===== config.mk =====
export PLATFORM = asap7
export DESIGN_NAME = apb_bridge_n_flat
export DESIGN_NICKNAME = d
export VERILOG_FILES = /design/src/rtl/apb_bridge_pkg.sv /design/src/rtl/apb_bridge_if.sv /design/src/rtl/apb_addr_decode.sv /design/src/rtl/apb_bridge_n.sv /design/src/flat_wrapper.sv
export SDC_FILE = /design/constraint.sdc
export NUM_CORES = 1
export LEC_CHECK = 0
export ABC_AREA = 1
export ABC_CLOCK_PERIOD_IN_PS = 260
export BUFFER_PORTS_ARGS = -buffer_cell BUFx2_ASAP7_75t_R
export CAP_MARGIN = 25
export CORE_MARGIN = 1
export CORE_UTILIZATION = 50
export CORNER = TC
export DETAILED_ROUTE_END_ITERATION = 6
export GPL_TIMING_DRIVEN = 1
export PLACE_DENSITY = 0.8
export SKIP_LAST_GASP = 1
export SLEW_MARGIN = 15
export SYNTH_ARGS = -nofsm -noshare
export SYNTH_HDL_FRONTEND = slang
export SYNTH_SLANG_ARGS = --single-unit

===== constraint.sdc =====
# times in ps, capacitances in fF
create_clock -name clk -period 260 [get_ports clk]
set_input_delay 39 -clock clk [delete_from_list [all_inputs] [get_ports clk]]
set_output_delay 39 -clock clk [all_outputs]
set_load 3 [all_outputs]

===== src/rtl/apb_bridge_pkg.sv =====
// ============================================================================
// apb_bridge_pkg
// Shared types and helpers for the APB requester bridge:
//   state_t    - bridge FSM states (IDLE / SETUP / ACCESS)
//   sel_width  - number of upper address bits used to pick a completer
//   rsp_ctl_t  - response control flags (valid pulse + error)
// ============================================================================
package apb_bridge_pkg;

    typedef enum logic [1:0] {
        ST_IDLE   = 2'd0,
        ST_SETUP  = 2'd1,
        ST_ACCESS = 2'd2
    } state_t;

    // At least one select bit, even with a single completer, so that the
    // upper half of the address map reports a decode error.
    function automatic int sel_width(input int num_slaves);
        return (num_slaves <= 2) ? 1 : $clog2(num_slaves);
    endfunction

    typedef struct packed {
        logic valid;
        logic err;
    } rsp_ctl_t;

endpackage


===== src/rtl/apb_bridge_if.sv =====
// ============================================================================
// apb_bridge_if
// Bundles the request/response port and the N-completer APB bus of the bridge.
//   slave  modport : seen by the bridge (takes requests, drives APB)
//   master modport : seen by the request source / completer environment
// Parameters NUM_SLAVES, ADDR_W, DATA_W must match the bridge instance.
// ============================================================================
interface apb_bridge_if #(
    parameter int NUM_SLAVES = 4,
    parameter int ADDR_W     = 8,
    parameter int DATA_W     = 32
);
    // request / response side
    logic                         req_valid;
    logic                         req_ready;
    logic                         req_write;
    logic [ADDR_W-1:0]            req_addr;
    logic [DATA_W-1:0]            req_wdata;
    logic                         rsp_valid;
    logic [DATA_W-1:0]            rsp_rdata;
    logic                         rsp_err;
    // APB side
    logic [NUM_SLAVES-1:0]        psel;
    logic                         penable;
    logic                         pwrite;
    logic [ADDR_W-1:0]            paddr;
    logic [DATA_W-1:0]            pwdata;
    logic [NUM_SLAVES*DATA_W-1:0] prdata;
    logic [NUM_SLAVES-1:0]        pready;
    logic [NUM_SLAVES-1:0]        pslverr;

    modport slave (
        input  req_valid, req_write, req_addr, req_wdata,
        input  prdata, pready, pslverr,
        output req_ready, rsp_valid, rsp_rdata, rsp_err,
        output psel, penable, pwrite, paddr, pwdata
    );

    modport master (
        output req_valid, req_write, req_addr, req_wdata,
        output prdata, pready, pslverr,
        input  req_ready, rsp_valid, rsp_rdata, rsp_err,
        input  psel, penable, pwrite, paddr, pwdata
    );

endinterface


===== src/rtl/apb_addr_decode.sv =====
// ============================================================================
// apb_addr_decode
// Combinational completer decode from the top SEL_BITS address bits.
//   addr       in  ADDR_W      request address
//   sel_onehot out NUM_SLAVES  one-hot completer select (all zero on error)
//   range_err  out 1           index does not map to an existing completer
// ============================================================================
module apb_addr_decode
    import apb_bridge_pkg::*;
#(
    parameter int NUM_SLAVES = 4,
    parameter int ADDR_W     = 8,
    parameter int SEL_BITS   = sel_width(NUM_SLAVES)
) (
    input  logic [ADDR_W-1:0]     addr,
    output logic [NUM_SLAVES-1:0] sel_onehot,
    output logic                  range_err
);

    logic [SEL_BITS-1:0] idx;

    assign idx = addr[ADDR_W-1 -: SEL_BITS];

    genvar gi;
    generate
        for (gi = 0; gi < NUM_SLAVES; gi++) begin : g_sel
            assign sel_onehot[gi] = (32'(idx) == gi);
        end
    endgenerate

    assign range_err = (32'(idx) >= 32'(NUM_SLAVES));

endmodule


===== src/rtl/apb_bridge_n.sv =====
// ============================================================================
// apb_bridge_n
// APB requester bridge: takes single read/write requests on a valid/ready
// port, decodes the completer from the upper address bits, runs an
// IDLE/SETUP/ACCESS transfer (PREADY wait states, PSLVERR) and returns one
// single-cycle response per request. Decode errors respond one cycle after
// acceptance without touching the APB bus.
//   clk, rst : clock, synchronous active-high reset
//   bus      : apb_bridge_if.slave (request/response port + APB bus)
// Build option: define APB_TIMEOUT_EN to abort an ACCESS phase that has not
// seen PREADY after TIMEOUT_CYCLES cycles (response with error).
// ============================================================================
module apb_bridge_n
    import apb_bridge_pkg::*;
#(
    parameter int NUM_SLAVES     = 4,
    parameter int ADDR_W         = 8,
    parameter int DATA_W         = 32,
    parameter int TIMEOUT_CYCLES = 16
) (
    input  logic         clk,
    input  logic         rst,
    apb_bridge_if.slave  bus
);

    state_t                state_reg, state_next;
    rsp_ctl_t              rsp_ctl_reg, rsp_ctl_next;
    logic [DATA_W-1:0]     rsp_rdata_reg, rsp_rdata_next;

    logic [ADDR_W-1:0]     addr_reg;
    logic [DATA_W-1:0]     wdata_reg;
    logic                  write_reg;
    logic [NUM_SLAVES-1:0] sel_reg;

    logic [NUM_SLAVES-1:0] dec_onehot;
    logic                  dec_err;
    logic                  accept;
    logic                  pready_sel;
    logic                  pslverr_sel;
    logic [DATA_W-1:0]     prdata_sel;
    logic [DATA_W-1:0]     prdata_masked [NUM_SLAVES];
    logic                  tmo_abort;

    apb_addr_decode #(
        .NUM_SLAVES (NUM_SLAVES),
        .ADDR_W     (ADDR_W)
    ) u_decode (
        .addr       (bus.req_addr),
        .sel_onehot (dec_onehot),
        .range_err  (dec_err)
    );

    assign bus.req_ready = (state_reg == ST_IDLE) & ~rst;
    assign accept        = bus.req_valid & bus.req_ready;

    // Only the latched completer contributes; everyone else is masked off.
    assign pready_sel  = |(bus.pready  & sel_reg);
    assign pslverr_sel = |(bus.pslverr & sel_reg);

    genvar gi;
    generate
        for (gi = 0; gi < NUM_SLAVES; gi++) begin : g_rdmux
            assign prdata_masked[gi] = bus.prdata[gi*DATA_W +: DATA_W] & {DATA_W{sel_reg[gi]}};
        end
    endgenerate

    always_comb begin
        prdata_sel = '0;
        for (int i = 0; i < NUM_SLAVES; i++) begin
            prdata_sel = prdata_sel | prdata_masked[i];
        end
    end

`ifdef APB_TIMEOUT_EN
    localparam int TMO_W = $clog2(TIMEOUT_CYCLES + 1);

    logic [TMO_W-1:0] tmo_cnt_reg;

    // Counts completed ACCESS cycles; value k means this is ACCESS cycle k+1.
    always_ff @(posedge clk) begin
        if (rst) begin
            tmo_cnt_reg <= '0;
        end else if (state_reg == ST_SETUP) begin
            tmo_cnt_reg <= '0;
        end else if (state_reg == ST_ACCESS) begin
            tmo_cnt_reg <= tmo_cnt_reg + 1'b1;
        end
    end

    assign tmo_abort = (state_reg == ST_ACCESS) && !pready_sel &&
                       (tmo_cnt_reg == TMO_W'(TIMEOUT_CYCLES - 1));
`else
    // ACCESS waits for PREADY indefinitely; TIMEOUT_CYCLES has no effect here.
    if (TIMEOUT_CYCLES < 1) begin : g_tmo_unused
    end
    assign tmo_abort = 1'b0;
`endif

    // Request latch: only decodable requests are captured so the APB address
    // and data lines do not move on a decode error.
    always_ff @(posedge clk) begin
        if (rst) begin
            addr_reg  <= '0;
            wdata_reg <= '0;
            write_reg <= 1'b0;
            sel_reg   <= '0;
        end else if (accept && !dec_err) begin
            addr_reg  <= bus.req_addr;
            wdata_reg <= bus.req_wdata;
            write_reg <= bus.req_write;
            sel_reg   <= dec_onehot;
        end
    end

    always_ff @(posedge clk) begin
        if (rst) begin
            state_reg     <= ST_IDLE;
            rsp_ctl_reg   <= '0;
            rsp_rdata_reg <= '0;
        end else begin
            state_reg     <= state_next;
            rsp_ctl_reg   <= rsp_ctl_next;
            rsp_rdata_reg <= rsp_rdata_next;
        end
    end

    always_comb begin
        state_next         = state_reg;
        rsp_ctl_next.valid = 1'b0;
        rsp_ctl_next.err   = rsp_ctl_reg.err;
        rsp_rdata_next     = rsp_rdata_reg;
        case (state_reg)
            ST_IDLE: begin
                if (accept) begin
                    if (dec_err) begin
                        rsp_ctl_next.valid = 1'b1;
                        rsp_ctl_next.err   = 1'b1;
                        rsp_rdata_next     = '0;
                    end else begin
                        state_next = ST_SETUP;
                    end
                end
            end
            ST_SETUP: begin
                state_next = ST_ACCESS;
            end
            ST_ACCESS: begin
                if (pready_sel) begin
                    state_next         = ST_IDLE;
                    rsp_ctl_next.valid = 1'b1;
                    rsp_ctl_next.err   = pslverr_sel;
                    rsp_rdata_next     = (!write_reg && !pslverr_sel) ? prdata_sel : '0;
                end else if (tmo_abort) begin
                    state_next         = ST_IDLE;
                    rsp_ctl_next.valid = 1'b1;
                    rsp_ctl_next.err   = 1'b1;
                    rsp_rdata_next     = '0;
                end
            end
            default: begin
                state_next = ST_IDLE;
            end
        endcase
    end

    assign bus.psel      = (state_reg == ST_SETUP || state_reg == ST_ACCESS) ? sel_reg : '0;
    assign bus.penable   = (state_reg == ST_ACCESS);
    assign bus.pwrite    = write_reg;
    assign bus.paddr     = addr_reg;
    assign bus.pwdata    = wdata_reg;
    assign bus.rsp_valid = rsp_ctl_reg.valid;
    assign bus.rsp_err   = rsp_ctl_reg.err;
    assign bus.rsp_rdata = rsp_rdata_reg;

endmodule


===== src/flat_wrapper.sv =====
// flat-port wrapper written by rule: the top's interface ports become plain ports
module apb_bridge_n_flat import apb_bridge_pkg::*;
#(
    parameter int NUM_SLAVES     = 4,
    parameter int ADDR_W         = 8,
    parameter int DATA_W         = 32,
    parameter int TIMEOUT_CYCLES = 16
)
  (clk, rst, bus_req_valid, bus_req_write, bus_req_addr, bus_req_wdata, bus_prdata, bus_pready, bus_pslverr, bus_req_ready, bus_rsp_valid, bus_rsp_rdata, bus_rsp_err, bus_psel, bus_penable, bus_pwrite, bus_paddr, bus_pwdata);
  apb_bridge_if #(.NUM_SLAVES(NUM_SLAVES), .ADDR_W(ADDR_W), .DATA_W(DATA_W)) bus_i ();
  input  logic clk;
  input  logic rst;
  input wire logic [$bits(bus_i.req_valid)-1:0] bus_req_valid;
  input wire logic [$bits(bus_i.req_write)-1:0] bus_req_write;
  input wire logic [$bits(bus_i.req_addr)-1:0] bus_req_addr;
  input wire logic [$bits(bus_i.req_wdata)-1:0] bus_req_wdata;
  input wire logic [$bits(bus_i.prdata)-1:0] bus_prdata;
  input wire logic [$bits(bus_i.pready)-1:0] bus_pready;
  input wire logic [$bits(bus_i.pslverr)-1:0] bus_pslverr;
  output wire logic [$bits(bus_i.req_ready)-1:0] bus_req_ready;
  output wire logic [$bits(bus_i.rsp_valid)-1:0] bus_rsp_valid;
  output wire logic [$bits(bus_i.rsp_rdata)-1:0] bus_rsp_rdata;
  output wire logic [$bits(bus_i.rsp_err)-1:0] bus_rsp_err;
  output wire logic [$bits(bus_i.psel)-1:0] bus_psel;
  output wire logic [$bits(bus_i.penable)-1:0] bus_penable;
  output wire logic [$bits(bus_i.pwrite)-1:0] bus_pwrite;
  output wire logic [$bits(bus_i.paddr)-1:0] bus_paddr;
  output wire logic [$bits(bus_i.pwdata)-1:0] bus_pwdata;
  assign bus_i.req_valid = bus_req_valid;
  assign bus_i.req_write = bus_req_write;
  assign bus_i.req_addr = bus_req_addr;
  assign bus_i.req_wdata = bus_req_wdata;
  assign bus_i.prdata = bus_prdata;
  assign bus_i.pready = bus_pready;
  assign bus_i.pslverr = bus_pslverr;
  assign bus_req_ready = bus_i.req_ready;
  assign bus_rsp_valid = bus_i.rsp_valid;
  assign bus_rsp_rdata = bus_i.rsp_rdata;
  assign bus_rsp_err = bus_i.rsp_err;
  assign bus_psel = bus_i.psel;
  assign bus_penable = bus_i.penable;
  assign bus_pwrite = bus_i.pwrite;
  assign bus_paddr = bus_i.paddr;
  assign bus_pwdata = bus_i.pwdata;
  apb_bridge_n #(.NUM_SLAVES(NUM_SLAVES), .ADDR_W(ADDR_W), .DATA_W(DATA_W), .TIMEOUT_CYCLES(TIMEOUT_CYCLES)) u_core (.clk(clk), .rst(rst), .bus(bus_i));
endmodule

===== asap7_excerpts/config.mk =====
# Excerpt of asap7/config.mk
# A value set with ?= is a default, which the design's own settings replace.
export DONT_USE_CELLS          = *x1p*_ASAP7* *xp*_ASAP7*
export DONT_USE_CELLS          += SDF* ICG*
export PLACE_DENSITY ?= 0.60
export MIN_ROUTING_LAYER       ?= M2
export MIN_CLK_ROUTING_LAYER   ?= M4
export MAX_ROUTING_LAYER       ?= M7

===== asap7_excerpts/tech.lef =====
# Excerpt of asap7/lef/asap7_tech_1x_201209.lef
LAYER M2
  TYPE ROUTING ;
  DIRECTION HORIZONTAL ;
  WIDTH 0.018 ;
  PITCH 0.045 0.036 ;
END M2
LAYER M3
  TYPE ROUTING ;
  DIRECTION VERTICAL ;
  PITCH 0.036 ;
  WIDTH 0.018 ;
END M3
LAYER M4
  TYPE ROUTING ;
  DIRECTION HORIZONTAL ;
  PITCH 0.048 ;
  WIDTH 0.024 ;
END M4
LAYER M5
  TYPE ROUTING ;
  DIRECTION VERTICAL ;
  PITCH 0.048 ;
  WIDTH 0.024 ;
END M5
LAYER M6
  TYPE ROUTING ;
  DIRECTION HORIZONTAL ;
  PITCH 0.064 ;
  WIDTH 0.032 ;
END M6
LAYER M7
  TYPE ROUTING ;
  DIRECTION VERTICAL ;
  PITCH 0.064 ;
  WIDTH 0.032 ;
  TYPE ROUTING ;
  DIRECTION VERTICAL ;
END M7
# Excerpt of asap7/lef/asap7sc7p5t_28_R_1x_220121a.lef
SITE asap7sc7p5t
  CLASS CORE ;
  SIZE 0.054 BY 0.270 ;
END asap7sc7p5t

===== asap7_excerpts/setRC.tcl =====
# Excerpt of asap7/setRC.tcl
# Resistance in kohm and capacitance in fF, per um of wire. Final timing uses extracted values instead.
set_layer_rc -layer M2 -resistance 4.62311E-02 -capacitance 1.84542E-01
set_layer_rc -layer M3 -resistance 3.63251E-02 -capacitance 1.53955E-01
set_layer_rc -layer M4 -resistance 2.03083E-02 -capacitance 1.89434E-01
set_layer_rc -layer M5 -resistance 1.93005E-02 -capacitance 1.71593E-01
set_layer_rc -layer M6 -resistance 1.18619E-02 -capacitance 1.76146E-01
set_layer_rc -layer M7 -resistance 1.25311E-02 -capacitance 1.47030E-01
set_wire_rc -signal -resistance 3.23151E-02 -capacitance 1.73323E-01
set_wire_rc -clock -resistance 5.13971E-02 -capacitance 1.44549E-01

===== asap7_excerpts/cells.lib =====
/* An excerpt, not the whole library; the values are those that the flow read. It holds, for a
   selection of cell families, the type with the most total area after synthesis (run 1). It also
   covers part of the worst setup path after synthesis (run 1). Some of that path's arcs have their
   delay table, in full. All files have the units and conditions of the first. Other cells,
   attributes and tables are omitted. */
/* asap7/lib/NLDM/asap7sc7p5t_AO_RVT_TT_nldm_211120.lib.gz */
library (asap7sc7p5t_AO_RVT_TT_nldm_211120) {
  delay_model : table_lookup;
  capacitive_load_unit (1,ff);
  leakage_power_unit : "1pW";
  time_unit : "1ps";
  voltage_unit : "1V";
  nom_temperature : 25;
  nom_voltage : 0.7;
  operating_conditions (PVT_0P7V_25C) {
    process : 1;
    temperature : 25;
    voltage : 0.7;
  }
  cell (AOI21x1_ASAP7_75t_R) {
    area : 0.11664;
    leakage_power () {
      value : 126.959;
    }
    pin (Y) {
      direction : output;
      function : "(!A1 * !B) + (!A2 * !B)";
      max_capacitance : 23.04;
    }
    pin (A1) {
      direction : input;
      capacitance : 1.11252;
    }
    pin (A2) {
      direction : input;
      capacitance : 0.963289;
    }
    pin (B) {
      direction : input;
      capacitance : 1.13437;
    }
  }
}
/* asap7/lib/NLDM/asap7sc7p5t_INVBUF_RVT_TT_nldm_220122.lib.gz */
library (asap7sc7p5t_INVBUF_RVT_TT_nldm_211120) {
  lu_table_template (delay_template_7x7_x1) {
    variable_1 : input_net_transition;
    variable_2 : total_output_net_capacitance;
  }
  cell (INVx1_ASAP7_75t_R) {
    area : 0.04374;
    leakage_power () {
      value : 51.1588;
    }
    pin (Y) {
      direction : output;
      function : "!A";
      max_capacitance : 46.08;
    }
    pin (A) {
      direction : input;
      capacitance : 0.619928;
    }
  }
  cell (INVx2_ASAP7_75t_R) {
    area : 0.05832;
    pin (Y) {
      direction : output;
      function : "!A";
      max_capacitance : 92.16;
      timing () {
        related_pin : "A";
        timing_sense : negative_unate;
        timing_type : combinational;
        cell_fall (delay_template_7x7_x1) {
          index_1 ("5, 10, 20, 40, 80, 160, 320");
          index_2 ("1.44, 2.88, 5.76, 11.52, 23.04, 46.08, 92.16");
          values ( \
            "5.72438, 8.12161, 12.8499, 22.1735, 40.862, 78.2716, 153.012", \
            "7.30973, 9.83937, 14.5092, 23.8839, 42.5137, 79.938, 154.639", \
            "9.59509, 12.9774, 18.1067, 27.4291, 46.1422, 83.5147, 158.124", \
            "12.5998, 17.2747, 24.2315, 34.7631, 53.3924, 90.5851, 165.239", \
            "16.4394, 22.9061, 32.6405, 46.77, 67.9027, 104.956, 179.416", \
            "21.1929, 30.1373, 43.4081, 62.7872, 91.71, 134.283, 208.809", \
            "26.7563, 38.9331, 57.5861, 84.5454, 124.127, 182.486, 267.653" \
          );
        }
      }
    }
    pin (A) {
      direction : input;
      capacitance : 1.19281;
    }
  }
}
/* asap7/lib/NLDM/asap7sc7p5t_SEQ_RVT_TT_nldm_220123.lib */
library (asap7sc7p5t_SEQ_RVT_TT_nldm_220123) {
  lu_table_template (delay_template_7x7) {
    variable_1 : input_net_transition;
    variable_2 : total_output_net_capacitance;
  }
  cell (DFFHQNx1_ASAP7_75t_R) {
    area : 0.2916;
    leakage_power () {
      value : 229.737;
    }
    pin (QN) {
      direction : output;
      function : "IQN";
      max_capacitance : 46.08;
      timing () {
        related_pin : "CLK";
        timing_sense : non_unate;
        timing_type : rising_edge;
        cell_rise (delay_template_7x7) {
          index_1 ("5, 10, 20, 40, 80, 160, 320");
          index_2 ("0.72, 1.44, 2.88, 5.76, 11.52, 23.04, 46.08");
          values ( \
            "46.8856, 51.7585, 59.6949, 73.0025, 96.6372, 142.289, 233.065", \
            "48.6113, 53.4897, 61.4278, 74.7336, 98.3684, 144.016, 234.801", \
            "51.8696, 56.7494, 64.6866, 77.9935, 101.628, 147.28, 238.056", \
            "57.2704, 62.1524, 70.0953, 83.3979, 107.046, 152.682, 243.462", \
            "64.7174, 69.5804, 77.5282, 90.8352, 114.478, 160.117, 250.894", \
            "74.8327, 79.7006, 87.6505, 100.964, 124.6, 170.263, 261.046", \
            "88.0252, 92.9301, 100.866, 114.184, 137.832, 183.475, 274.383" \
          );
        }
      }
    }
    pin (CLK) {
      direction : input;
      capacitance : 0.474736;
    }
    pin (D) {
      direction : input;
      capacitance : 0.558822;
    }
    ff (IQN,IQNN) {
      clocked_on : "CLK";
      next_state : "!D";
    }
  }
}
/* asap7/lib/NLDM/asap7sc7p5t_SIMPLE_RVT_TT_nldm_211120.lib.gz */
library (asap7sc7p5t_SIMPLE_RVT_TT_nldm_211120) {
  lu_table_template (delay_template_7x7_x1) {
    variable_1 : input_net_transition;
    variable_2 : total_output_net_capacitance;
  }
  cell (NAND2x1_ASAP7_75t_R) {
    area : 0.08748;
    pin (Y) {
      direction : output;
      function : "(!A) + (!B)";
      max_capacitance : 46.08;
      timing () {
        related_pin : "B";
        timing_sense : negative_unate;
        timing_type : combinational;
        cell_fall (delay_template_7x7_x1) {
          index_1 ("5, 10, 20, 40, 80, 160, 320");
          index_2 ("0.72, 1.44, 2.88, 5.76, 11.52, 23.04, 46.08");
          values ( \
            "6.5223, 8.65977, 12.8212, 21.0656, 37.5115, 70.413, 136.198", \
            "8.14373, 10.2745, 14.4145, 22.6994, 39.1016, 72.107, 137.834", \
            "10.2158, 13.1088, 17.7457, 25.9856, 42.3784, 75.3163, 141.036", \
            "12.9037, 16.8992, 23.1671, 32.7547, 49.335, 82.1571, 147.899", \
            "15.9811, 21.3879, 30.0204, 43.0511, 62.8081, 95.4389, 161.352", \
            "19.2702, 26.6206, 38.4652, 56.308, 82.4591, 122.475, 188.335", \
            "21.6028, 31.7518, 47.6553, 72.2157, 108.6, 161.703, 241.635" \
          );
        }
      }
    }
    pin (A) {
      direction : input;
      capacitance : 0.990183;
    }
    pin (B) {
      direction : input;
      capacitance : 0.990331;
    }
  }
  cell (NAND3x1_ASAP7_75t_R) {
    area : 0.16038;
    leakage_power () {
      value : 116.986;
    }
    pin (Y) {
      direction : output;
      function : "(!A) + (!B) + (!C)";
      max_capacitance : 46.08;
    }
    pin (A) {
      direction : input;
      capacitance : 1.29358;
    }
    pin (B) {
      direction : input;
      capacitance : 1.26033;
    }
    pin (C) {
      direction : input;
      capacitance : 1.208;
    }
  }
  cell (NOR2x1_ASAP7_75t_R) {
    area : 0.08748;
    leakage_power () {
      value : 82.0628;
    }
    pin (Y) {
      direction : output;
      function : "(!A * !B)";
      max_capacitance : 46.08;
    }
    pin (A) {
      direction : input;
      capacitance : 1.00136;
    }
    pin (B) {
      direction : input;
      capacitance : 1.01718;
    }
  }
}

Yosys cells after proc, flatten, opt, wreduce, memory -nomap -nowiden
Cells that the tools add are included.
{ "word_totals": {"out_inout_bits": 81, "input_bits": 180, "wordCells": 46, "register_bits": 81} }
{ "op_classes": {"n_reduce_logical": 11, "n_mux": 7, "eq_ne": 7, "n_bitwise": 13} }
{ "ops": {"columns": ["operator", "n"], "rows": [
  ["32-bit bitwise AND", 4],
  ["32-bit bitwise OR", 3],
  ["32-bit two-way mux", 2],
  ["4-bit bitwise AND", 2],
  ["4-bit OR reduction", 2],
  ["2-bit == test (second input constant)", 3],
  ["2-bit two-way mux", 3],
  ["2-bit case mux with 3 select lines", 1],
  ["2-bit by 1-bit == test with 1-bit output (second input constant)", 2],
  ["2-bit zero test", 2],
  ["4-bit two-way mux", 1],
  ["2-bit by 1-bit != test with 1-bit output (second input constant)", 2],
  ["2-bit AND reduction", 2],
  ["1-bit bitwise AND", 2],
  ["1-bit zero test", 2],
  ["1-bit NOT", 2],
  ["2-bit OR reduction", 1],
  ["1-bit logical AND", 1],
  ["1-bit logical OR", 1]
]} }

Logic depth before layout (Yosys ltp)
Gate-level depths: netlist (run 1).
{ "depth": {"ltp_word": 6, "depth_mapped": 9} }

By module
Synthesis (run 1) repeated with hierarchy kept, for this count alone.
{ "unflattened": {"cells_unflattened": 566, "area_unflattened_um2": 72.929} }
{ "modules_own_cells": {"columns": ["module", "area_per_inst_um2", "n_inst", "cells_per_inst"], "rows": [
  ["apb_bridge_n", 72.346, 1, 558],
  ["apb_addr_decode", 0.583, 1, 8]
]} }

Worst setup path before layout (run 1)
Ideal clock, no wire load.
{ "synth_timing": {"kind": "reg2reg", "from": "register u_core.sel_reg[0]", "to": "register u_core.rsp_rdata_reg[31] (netlist: u_core.bus.rsp_rdata[31])", "path_buffers": 3, "period_less_slack_ps": 224.2, "setup_ps": 21.5, "arrival_time_ps": 202.7, "path_stages_with_launch": 10, "path_slack_ps": 35.8, "path_cell_list": "DFFHQNx1 > BUFx6f > INVx2 > AOI22x1 > AOI21x1 > BUFx6f > INVx4 > BUFx6f > NAND2x1 > AOI21x1"} }
{ "synth_between": {"elab_chain_len": 6, "word_cells_on_any_way": 13} }
{ "synth_rtl": {"columns": ["element", "line_no", "rtl"], "rows": [
  ["from (decl)", "apb_bridge_n.sv:33", "logic [NUM_SLAVES-1:0] sel_reg;"],
  ["from (signal assigned)", "apb_bridge_n.sv:111", "sel_reg <= dec_onehot;"],
  ["32-bit bitwise AND or 4-bit bitwise AND (tied branches)", "apb_bridge_n.sv:63, apb_bridge_n.sv:58", null],
  ["32-bit bitwise OR or 4-bit OR reduction (tied branches)", "apb_bridge_n.sv:70, apb_bridge_n.sv:58", null],
  ["32-bit bitwise OR or 1-bit zero test (tied branches)", "apb_bridge_n.sv:70, apb_bridge_n.sv:152", null],
  ["32-bit bitwise OR or 1-bit logical AND (tied branches)", "apb_bridge_n.sv:70, apb_bridge_n.sv:152", null],
  ["32-bit two-way mux", "apb_bridge_n.sv:152", "rsp_rdata_next = (!write_reg && !pslverr_sel) ? prdata_sel : '0;"],
  ["32-bit two-way mux", "apb_bridge_n.sv:148", "if (pready_sel) begin"],
  ["to (signal assigned)", "apb_bridge_n.sv:123", "rsp_rdata_reg <= rsp_rdata_next;"],
  ["to (decl)", "apb_bridge_n.sv:28", "logic [DATA_W-1:0] rsp_rdata_reg, rsp_rdata_next;"]
]} }
Parallel ways exist; a longest one is shown, timed or not. The select of a mux whose other input is x is not followed.
A chain may end at the register's enable or synchronous reset.

Worst setup path in the final report (run 1)
{ "layout_timing": {"from": "register u_core.state_reg[1]", "to": "output port bus_psel[2]"} }
{ "layout_between": {"elab_chain_len": 3, "word_cells_on_any_way": 4} }
{ "layout_rtl": {"columns": ["element", "line_no", "rtl"], "rows": [
  ["from (decl)", "apb_bridge_n.sv:26", "state_t state_reg, state_next;"],
  ["from (signal assigned)", "apb_bridge_n.sv:121", "state_reg <= state_next;"],
  ["2-bit by 1-bit == test with 1-bit output or 2-bit == test (tied branches)", "apb_bridge_n.sv:166", "assign bus.psel = (state_reg == ST_SETUP || state_reg == ST_ACCESS) ? sel_reg : '0;"],
  ["1-bit logical OR *", "apb_bridge_n.sv:166", null],
  ["4-bit two-way mux *", "apb_bridge_n.sv:166", null],
  ["to (decl)", "flat_wrapper.sv:24", "output wire logic [$bits(bus_i.psel)-1:0] bus_psel;"]
]} }
Mark *: on every way between the ends. The rest lies on a longest branch, timed or not.

Cells and area after synthesis (run 1), for the excerpt's cell types
{ "synth_cells_by_type": {"columns": ["cell_type", "n", "total_area_um2"], "rows": [
  ["DFFHQNx1", 81, 23.620],
  ["AOI21x1", 108, 12.597],
  ["NOR2x1", 99, 8.661],
  ["INVx1", 145, 6.342],
  ["NAND3x1", 32, 5.132],
  ["NAND2x1", 41, 3.587],
  ["INVx2", 4, 0.233],
  ["other types (17)", 139, 15.805],
  ["all cells", 649, 75.976]
]} }

Slew, load and delay along the worst setup path after synthesis (run 1)
Ideal clock, no wire load.
{ "synth_launch": {"kind": "reg2reg", "launch_clk_at_ps": 0.0} }
{ "synth_arcs": {"columns": ["cell_type", "arc", "edges", "input_transition_ps", "load_fF", "arc_delay_ps", "t_out_ps"], "rows": [
  ["DFFHQNx1", "CLK->QN", "rise->rise", 0.0, 1.20, 48.4, 48.4],
  ["BUFx6f", "A->Y", "rise->rise", 22.5, 4.72, 21.9, 70.3],
  ["INVx2", "A->Y", "rise->fall", 11.6, 3.53, 11.4, 81.7],
  ["AOI22x1", "A1->Y", "fall->rise", 14.1, 1.65, 18.5, 100.2],
  ["AOI21x1", "A1->Y", "rise->fall", 27.1, 1.20, 15.5, 115.7],
  ["BUFx6f", "A->Y", "fall->fall", 17.3, 11.54, 26.3, 142.0],
  ["INVx4", "A->Y", "fall->rise", 17.8, 5.58, 13.9, 156.0],
  ["BUFx6f", "A->Y", "rise->rise", 16.5, 9.89, 24.0, 180.0],
  ["NAND2x1", "B->Y", "rise->fall", 18.8, 1.11, 11.5, 191.5],
  ["AOI21x1", "A1->Y", "fall->rise", 14.2, 0.56, 11.2, 202.7]
]} }
{ "synth_capture": {"arrival_time_ps": 202.7, "required_time_ps": 238.5, "path_slack_ps": 35.8} }

==> out/results.ini, run 1 <==
[outcome]
violations = negative setup slack
status = finished, violations left

[drt]
drc_errors = 0
vias_per_cell = 6.15
wl_um = 1850
wl_per_cell_um = 1.78
ant_nets = 0
dr.pass1.iters = 6
vias = 6362
drt_iter0_markers = 79

[power_and_ir_drop]
ir_worst_vdd_mv = 4.96
power.leakage_nw = 94.7
cellPowerDensity_nw_per_um2 = 8660
p_total_uw = 881

[clock_tree]
root_buffer = BUFx4
cts_max_level = 3
clk_pin_slew_ps = 27
clock_latency_ps = 64
tritoncts = built
cts_buffers = 9
clock-sinks = 81
cts.path.max_buffers = 2

[logic_synthesis]
yosysSeqAreaShare_pct = 31.1
yosysTopAreaCellShare_pct = 31.1
syn_inst = 649
ys_ff_latch = 81
syn_nets = 829
ys_types = 24
syn_area_um2 = 76.0
synth_warnings = 1
yosys.area.top_type = DFFHQNx1
syn_avg_cell_area_um2 = 0.117
synth_area_leaders = DFFHQNx1 (31%), AOI21x1 (17%), NOR2x1 (11%), INVx1 (8.3%), AOI22x1 (6.9%)

[sta]
rsz0062_at_grt = true
finalWorstSetupSlack_ps = -8.90
finalCritPeriodShare_pct = 103
period_needed_ps = 269
hold_viol = 0
finalSetupViolCount = 4
fmaxAchievable_ghz = 3.72
slew_violations = 0
relSlewSlack_pct = 48.0
clock_skew_ps = 4.21
tightest_slew_ps = 166

[setup_path]
crit_required_ps = 221
path_max_fanout = 5
end_kind = primary output
criticalPathCategory = register to primary output
crit_arrival_ps = 230
worst_setup_path_start_kind = register

[global_route]
grt_max_degree = 44
grt_pass1_wl_um = 2950
grt.total_usage_pct = 11.1
grt_pass1_vias = 6097
grt-ovfl-total = 0

[floorplanning]
io_pins = 261
die_w_um = 14.3
core_area_um2 = 149
rows = 45
initial_utilization_pct = 51.0
die_h_um = 14.3
design.die.area_um2 = 205

[flow_run]
maxCapViolations = 0

[layout]
drive_above_1_share_pct = 38.7
seqCellArea_um2 = 23.6
area_growth_pct = 34.0
multi_input_area_um2 = 41.7
nets = 1120
final_cell_mix = BUFx2 (298), INVx1 (143), AOI21x1 (108)
fillers = 796
n_antenna_cell = 0
mostFrequentLayoutCell = BUFx2

[min_path]
hold_class = input port to register

[placed_design]
gp_congestion = 0.571
port_buffers = 260
dp_hpwl_um = 1390
post-place-ws_ps = 28.3

## per-stage QoR
stage	instances	instance area, um2	utilization [%]	hold slack, ps	setup TNS (ps)
after floorplan	649	76.0	-	45.0	0
after global placement	974	95.9	64.4	52.5	0
after detailed placement	974	95.9	64.4	53.1	0
after CTS	1035	102	68.3	7.28	-41.8
after global routing	1035	102	68.3	4.44	-67.4
final	1035	102	68.3	9.21	-33.0
## report_power, final
| part | leakage [nW] | switching, mW | total (mW) | internal (mW) |
|---|---|---|---|---|
| combinational | 74.2 | 0.123 | 0.219 | 0.0961 |
| clock | 2.52 | 0.139 | 0.262 | 0.123 |
| sequential | 18.1 | 0.0117 | 0.399 | 0.388 |
| total | 94.7 | 0.274 | 0.881 | 0.607 |
## worst paths after layout
kind	from	end	slack (ps)	cells past startpoint
worst max-delay path	u_core.state_reg[1]$_SDFFE_PP0P_	bus_psel[2]	-9	5
worst min-delay path	bus_req_wdata[19]	u_core.bus.pwdata[19]$_SDFFE_PP0P_	9	4
worst max register to register	u_core.state_reg[0]$_SDFFE_PP0P_	u_core.sel_reg[0]$_SDFFE_PP0P_	9	7
worst min register to register	u_core.bus.pwdata[16]$_SDFFE_PP0P_	u_core.bus.pwdata[16]$_SDFFE_PP0P_	52	1
## kinds of logic (layout without fill, tap and decap cells)
| family | count (synthesis) | after routing | synth area share (%) |
|---|---|---|---|
| DFF | 81 | 81 | 31.1 |
| buffers and inverters | 196 | 492 | 14.2 |
| AOI/OAI and AO/OA | 187 | 187 | 30.1 |
| and+or+nand+nor | 185 | 185 | 24.6 |
## synthesized netlist by cell type (all sizes together)
cell    count
NOR2       99
OR2         1
DFFHQN     81
AOI211      1
AO21        1
INV       151
AND3        2
NAND2      42
NAND3      32
AND2        8
AOI22      36
OAI21      39
AOI21     108
BUF        45
OA21        2
OR3         1
## layout make-up
class	instances	area share [%]
clock buffers	12	1.56
clock inverters	4	0.372
inverters	151	6.65
multi-input cells	372	40.9
flip-flops and latches	81	23.2
well taps	90	2.58
repair buffers	325	24.7
## per-layer routing
metal	up-vias	routed length, um	GRT usage, %
M1	2595	-	-
M2	3198	694	24.3
M3	441	772	18.9
M4	128	242	5.87
M5	0	137	5.78
M6	0	0	0
M7	-	0	0
## critical path, cell delays in order (launching register included)
cell and delay [ps]:
DFFHQNx1 62, INVx2 14, OR2x2 29, NAND2x2 16, AND2x2 25, BUFx6f 18
## timing repair
item                                    4_1_cts  5_1_grt
setup buffers                                 3        0
hold endpoints to repair                     41        0
pin swaps                                     4        1
endpoints found under the setup margin        4        4
hold buffers                                 42        0
gates resized for setup                      17        0
Power figures use the tool's default switching activity.
==> inputs of run 2 (changes only) <==
--- a/config.mk
+++ b/config.mk
@@ -5,18 +5,17 @@
 export SDC_FILE = /design/constraint.sdc
 export NUM_CORES = 1
 export LEC_CHECK = 0
-export ABC_AREA = 1
 export ABC_CLOCK_PERIOD_IN_PS = 260
-export BUFFER_PORTS_ARGS = -buffer_cell BUFx2_ASAP7_75t_R
 export CAP_MARGIN = 25
 export CORE_MARGIN = 1
-export CORE_UTILIZATION = 50
+export CORE_UTILIZATION = 59
 export CORNER = TC
 export DETAILED_ROUTE_END_ITERATION = 6
+export DONT_BUFFER_PORTS = 1
 export GPL_TIMING_DRIVEN = 1
-export PLACE_DENSITY = 0.8
+export PLACE_DENSITY = 0.74
 export SKIP_LAST_GASP = 1
-export SLEW_MARGIN = 15
+export SLEW_MARGIN = 25
 export SYNTH_ARGS = -nofsm -noshare
 export SYNTH_HDL_FRONTEND = slang
 export SYNTH_SLANG_ARGS = --single-unit
==> out/results.ini, run 2 <==
[outcome]
status = finished, violations left
violations = negative setup slack

[drt]
dr.pass1.iters = 6
drt_iter0_markers = 138
wl_m4_um = 227
wl_um = 1500
drc_errors = 0
ant_nets = 0
wl_m3_um = 683
vias_per_cell = 7.38
wl_per_cell_um = 2.34
wl_m2_um = 429
vias = 4741

[logic_synthesis]
yosys.area.top_type = DFFHQNx1
yosysTopAreaCellShare_pct = 40.9
async_flop_share_pct = 0
synth_area_leaders = DFFHQNx1 (41%), INVx1 (8.5%), OA211x2 (8.5%), AO221x1 (8.3%), OAI22x1 (8.1%)
synth-main-ff-cell = DFFHQNx1
syn_avg_cell_area_um2 = 0.131
yosysSeqAreaShare_pct = 40.9
syn_inst = 441
synth_common_cells = INVx1 (112), DFFHQNx1 (81), OA211x2 (42)
yosysMostFrequentCell = INVx1
ys_types = 27
synth_warnings = 1
ys_ff_latch = 81
syn_area_um2 = 57.7
syn_nets = 621

[layout]
final_area_um2 = 70.1
drive_above_1_share_pct = 45.8
post-route-util_pct = 73.4
final_cell_mix = BUFx2 (125), INVx1 (112), DFFHQNx1 (81)
area_growth_pct = 21.4
nets = 745
mostFrequentLayoutCell = BUFx2
fin_cells = 642
n_antenna_cell = 0

[clock_tree]
clock-sinks = 81
cts.path.max_buffers = 2
cts_buffers = 9
clock_latency_ps = 68
tritoncts = built
root_buffer = BUFx2
cts_max_level = 3
clk_pin_slew_ps = 46

[flow_run]
maxCapViolations = 0

[sta]
finalCritPeriodShare_pct = 103
finalWorstSetupSlack_ps = -7.93
rsz0062_at_grt = true
clock_skew_ps = 7.35
tightest_slew_ps = 92.6
relSlewSlack_pct = 71.0
finalSetupViolCount = 32
period_needed_ps = 268
slew_violations = 0
hold_viol = 0
tns_ps = -201
fmaxAchievable_ghz = 3.73
whs_ps = 5.82

[setup_path]
end_kind = register
path_max_fanout = 8
crit_arrival_ps = 319
crit_required_ps = 311
worst_setup_path_start_kind = register
criticalPathCategory = register to register
ff2ff_setup_slack_ps = -8

[global_route]
grt-ovfl-total = 0
grt_max_degree = 46
grt_pass1_wl_um = 2170
grt.total_usage_pct = 12.2
grt_pass1_vias = 4698

[placed_design]
place_area_um2 = 58.5
dp_hpwl_um = 1070
gp_congestion = 0.561
post-place-ws_ps = 3.88
port_buffers = 0
dp.cells = 504

[power_and_ir_drop]
cellPowerDensity_nw_per_um2 = 11300
power.leakage_nw = 66.0
ir_worst_vdd_mv = 5.27
p_total_uw = 791

[floorplanning]
io_pins = 261
die_w_um = 11.9
rows = 36
die_h_um = 11.9
core_area_um2 = 95.5
initial_utilization_pct = 60.4
design.die.area_um2 = 141

[min_path]
hold_class = input port to register

-- run 2: final timing paths --
path | start | depth (start not counted) | endpoint
max | u_core.sel_reg[3]$_SDFFE_PP0P_ | 6 | u_core.bus.rsp_rdata[9]$_SDFFE_PP0P_
max reg2reg | u_core.sel_reg[3]$_SDFFE_PP0P_ | 6 | u_core.bus.rsp_rdata[9]$_SDFFE_PP0P_
min | bus_pslverr[0] | 2 | u_core.bus.rsp_err$_SDFFE_PP0P_
min reg2reg | u_core.bus.rsp_rdata[18]$_SDFFE_PP0P_ | 1 | u_core.bus.rsp_rdata[18]$_SDFFE_PP0P_
-- run 2: kinds of logic (layout without fill, tap and decap cells) --
group	Yosys count	after routing	share of synthesized area, %
AOI/OAI and AO/OA	151	151	34.5
xor gates and xnor gates	1	1	0.278
buffers and inverters	149	278	15.2
DFF	81	81	40.9
and+or+nand+nor	59	59	9.10
-- run 2: critical path: stages, from the launching register on --
cell	delay, ps
DFFHQNx1	66
INVx2	14
AO22x1	26
AO221x1	33
OR4x2	63
BUFx6f	32
OAI22x1	16
-- run 2: per-layer routing --
layer,GRT usage [%],share of wire (%)
M6,0,0
M4,6.22,15
M5,7.49,11
M7,0,0
M2,22.1,29
M3,24.7,46
-- run 2: power breakdown --
part           switching, mW  total, mW  internal (mW)
registers            0.00519      0.392          0.387
clock network          0.142      0.258          0.116
logic                 0.0733      0.141         0.0677
-- run 2: timing repair --
item,4_1_cts,5_1_grt
endpoints found under the setup margin,28,37
gates cloned,0,3
hold buffers,76,40
resized for setup,1,17
pin swaps,0,36
setup buffers,2,1
endpoints found under the hold margin,40,40
-- run 2: area by class of cell --
| cell class | count | area [um2] |
|---|---|---|
| Timing Repair Buffer | 146 | 11.7 |
| Sequential cell | 81 | 23.6 |
| Multi-Input combinational cell | 211 | 25.6 |
| Tap cell | 72 | 2.10 |
| Clock buffer | 12 | 1.50 |
| Fill cell | 467 | 25.4 |
| Inverter | 116 | 5.18 |
| Clock inverter | 4 | 0.467 |
==> inputs of run 3 (changes only) <==
--- a/config.mk
+++ b/config.mk
@@ -8,12 +8,12 @@
 export ABC_CLOCK_PERIOD_IN_PS = 260
 export CAP_MARGIN = 25
 export CORE_MARGIN = 1
-export CORE_UTILIZATION = 59
+export CORE_UTILIZATION = 60
 export CORNER = TC
 export DETAILED_ROUTE_END_ITERATION = 6
 export DONT_BUFFER_PORTS = 1
 export GPL_TIMING_DRIVEN = 1
-export PLACE_DENSITY = 0.74
+export PLACE_DENSITY = 0.75
 export SKIP_LAST_GASP = 1
 export SLEW_MARGIN = 25
 export SYNTH_ARGS = -nofsm -noshare
==> out/results.ini, run 3 (synthesized netlist as in run 2, its figures left out) <==
[power_and_ir_drop]
p_seq_share_pct = 51.0
power.leakage_nw = 63.0
p_comb_share_pct = 17.7
netSwitchingFraction_pct = 26.2
p_switching_uw = 202
clock_power_share_pct = 31.4
cellPowerDensity_nw_per_um2 = 11300
ir_worst_vdd_mv = 4.50
internal_power_uw = 568

[setup_path]
path_max_fanout = 21
r2r_start = u_core.sel_reg[1]$_SDFFE_PP0P_
end_kind = register
setup.worst_path.end = u_core.bus.rsp_rdata[27]$_SDFFE_PP0P_
worst_setup_path_start_kind = register
worstSetupStartpoint = u_core.sel_reg[1]$_SDFFE_PP0P_
ff2ff_setup_slack_ps = -10
crit_required_ps = 308
crit_arrival_ps = 318
criticalPathCategory = register to register
ff2ff_path_depth = 6
timing.rr.end = u_core.bus.rsp_rdata[27]$_SDFFE_PP0P_

[sta]
rsz0062_at_grt = true
slew_violations = 0
tns_ps = -109
finalCritPeriodShare_pct = 104
relSlewSlack_pct = 72.5
clock_skew_ps = 5.54
finalWorstSetupSlack_ps = -10.1
finalSetupViolCount = 19
fmaxAchievable_ghz = 3.70
tightest_slew_ps = 88.0
whs_ps = 5.28
hold_viol = 0
period_needed_ps = 270

[drt]
wl_m4_um = 217
wl_m3_um = 656
vias = 4657
drc_errors = 0
wl_um = 1450
dr.pass1.iters = 4
drt_iter0_markers = 161
wl_m2_um = 428
ant_nets = 0
vias_per_cell = 7.44
wl_per_cell_um = 2.31

[clock_tree]
cts_max_level = 3
root_buffer = BUFx2
cts.path.max_buffers = 2
clock-sinks = 81
clock_latency_ps = 64
tritoncts = built
clk_pin_slew_ps = 41
cts_buffers = 9

[floorplanning]
io_pins = 261
die_w_um = 11.8
die_h_um = 11.8
core_area_um2 = 95.0
initial_utilization_pct = 60.7
rows = 36
design.die.area_um2 = 139

[layout]
drive_above_1_share_pct = 43.9
post-route-util_pct = 72.0
fin_cells = 626
mostFrequentLayoutCell = BUFx2
n_antenna_cell = 0
fillers = 473
nets = 729
area_growth_pct = 18.5
final_cell_mix = BUFx2 (117), INVx1 (112), DFFHQNx1 (81)

[flow_run]
maxCapViolations = 0

[placed_design]
dp_hpwl_um = 1030
gp_congestion = 0.541
dp.cells = 503
port_buffers = 0
post-place-ws_ps = 6.38

[global_route]
grt-ovfl-total = 0
grt_max_degree = 46
grt_pass1_vias = 4483
grt.total_usage_pct = 12.0
grt_pass1_wl_um = 2120

[outcome]
violations = negative setup slack
status = finished, violations left

[min_path]
hold_class = input port to register

==> run 3: cell count changes in the layout (fill, tap and decap cells not counted), sizes merged <==
cell  previous run  this run
BUF            158       144
INV            120       118
==> run 3: per-layer routing <==
layer / vias to the layer above / share of wire [%] / track usage, %
M1: 1728 / - / -
M2: 2299 / 30 / 22.7
M3: 462 / 45 / 23.1
M4: 168 / 15 / 6.14
M5: 0 / 10 / 7.41
M6: 0 / 0 / 0
M7: - / 0 / 0
==> run 3: worst min-delay path by stage <==
| stage | from | endpoint | slack [ps] | cells past startpoint |
|---|---|---|---|---|
| CTS | rst | u_core.sel_reg[2]$_SDFFE_PP0P_ | 0.09 | 3 |
| global route | bus_req_wdata[2] | u_core.bus.pwdata[2]$_SDFFE_PP0P_ | -0.1 | 2 |
| floorplan | bus_req_addr[7] | u_core.sel_reg[0]$_SDFFE_PP0P_ | 50 | 2 |
| detailed placement | rst | u_core.sel_reg[0]$_SDFFE_PP0P_ | 35 | 1 |
| global placement | rst | u_core.sel_reg[2]$_SDFFE_PP0P_ | 35 | 1 |
| finish | bus_req_addr[5] | u_core.bus.paddr[5]$_SDFFE_PP0P_ | 5 | 2 |
==> run 3: final cells by class <==
class                   count  area, um2  area share, %
flip-flops and latches     81       23.6           34.5
clock buffers              14       1.65           2.41
clock inverters             2      0.175          0.256
inverters                 116       5.18           7.57
multi-input cells         211       25.5           37.3
repair buffers            130       10.1           14.8
well taps                  72       2.10           3.07
==> run 3: timing repair <==
item / CTS / global route
setup endpoints to repair: 28 / 37
setup buffers: 0 / 1
gates resized for setup: 1 / 6
hold endpoints to repair: 40 / 33
pin swaps: 0 / 4
hold buffers: 73 / 33
==> run 3: power groups by stage <==
| stage | sequential [mW] | clock [mW] | combinational (mW) |
|---|---|---|---|
| floorplan | 0.409 | 0 | 0.0986 |
| global placement | 0.409 | 0 | 0.103 |
| detailed placement | 0.409 | 0 | 0.104 |
| CTS | 0.392 | 0.243 | 0.125 |
| global route | 0.393 | 0.254 | 0.142 |
| finish | 0.392 | 0.241 | 0.136 |
==> run 3: through the flow <==
| stage | area [um2] | power (mW) |
|---|---|---|
| 4_1_cts | 65.6 | 0.761 |
| 5_1_grt | 68.4 | 0.788 |
| 3_3_place_gp | 58.4 | 0.512 |
| 2_1_floorplan | 57.7 | 0.507 |
| 3_5_place_dp | 58.4 | 0.513 |
| 6_report | 68.4 | 0.769 |
==> run 3: critical path, cell delays in order (launching register included) <==
cell and delay [ps]:
DFFHQNx1 65, INVx2 14, AO22x1 27, AO221x1 34
OR4x1 46, BUFx10 33, OAI22x1 23
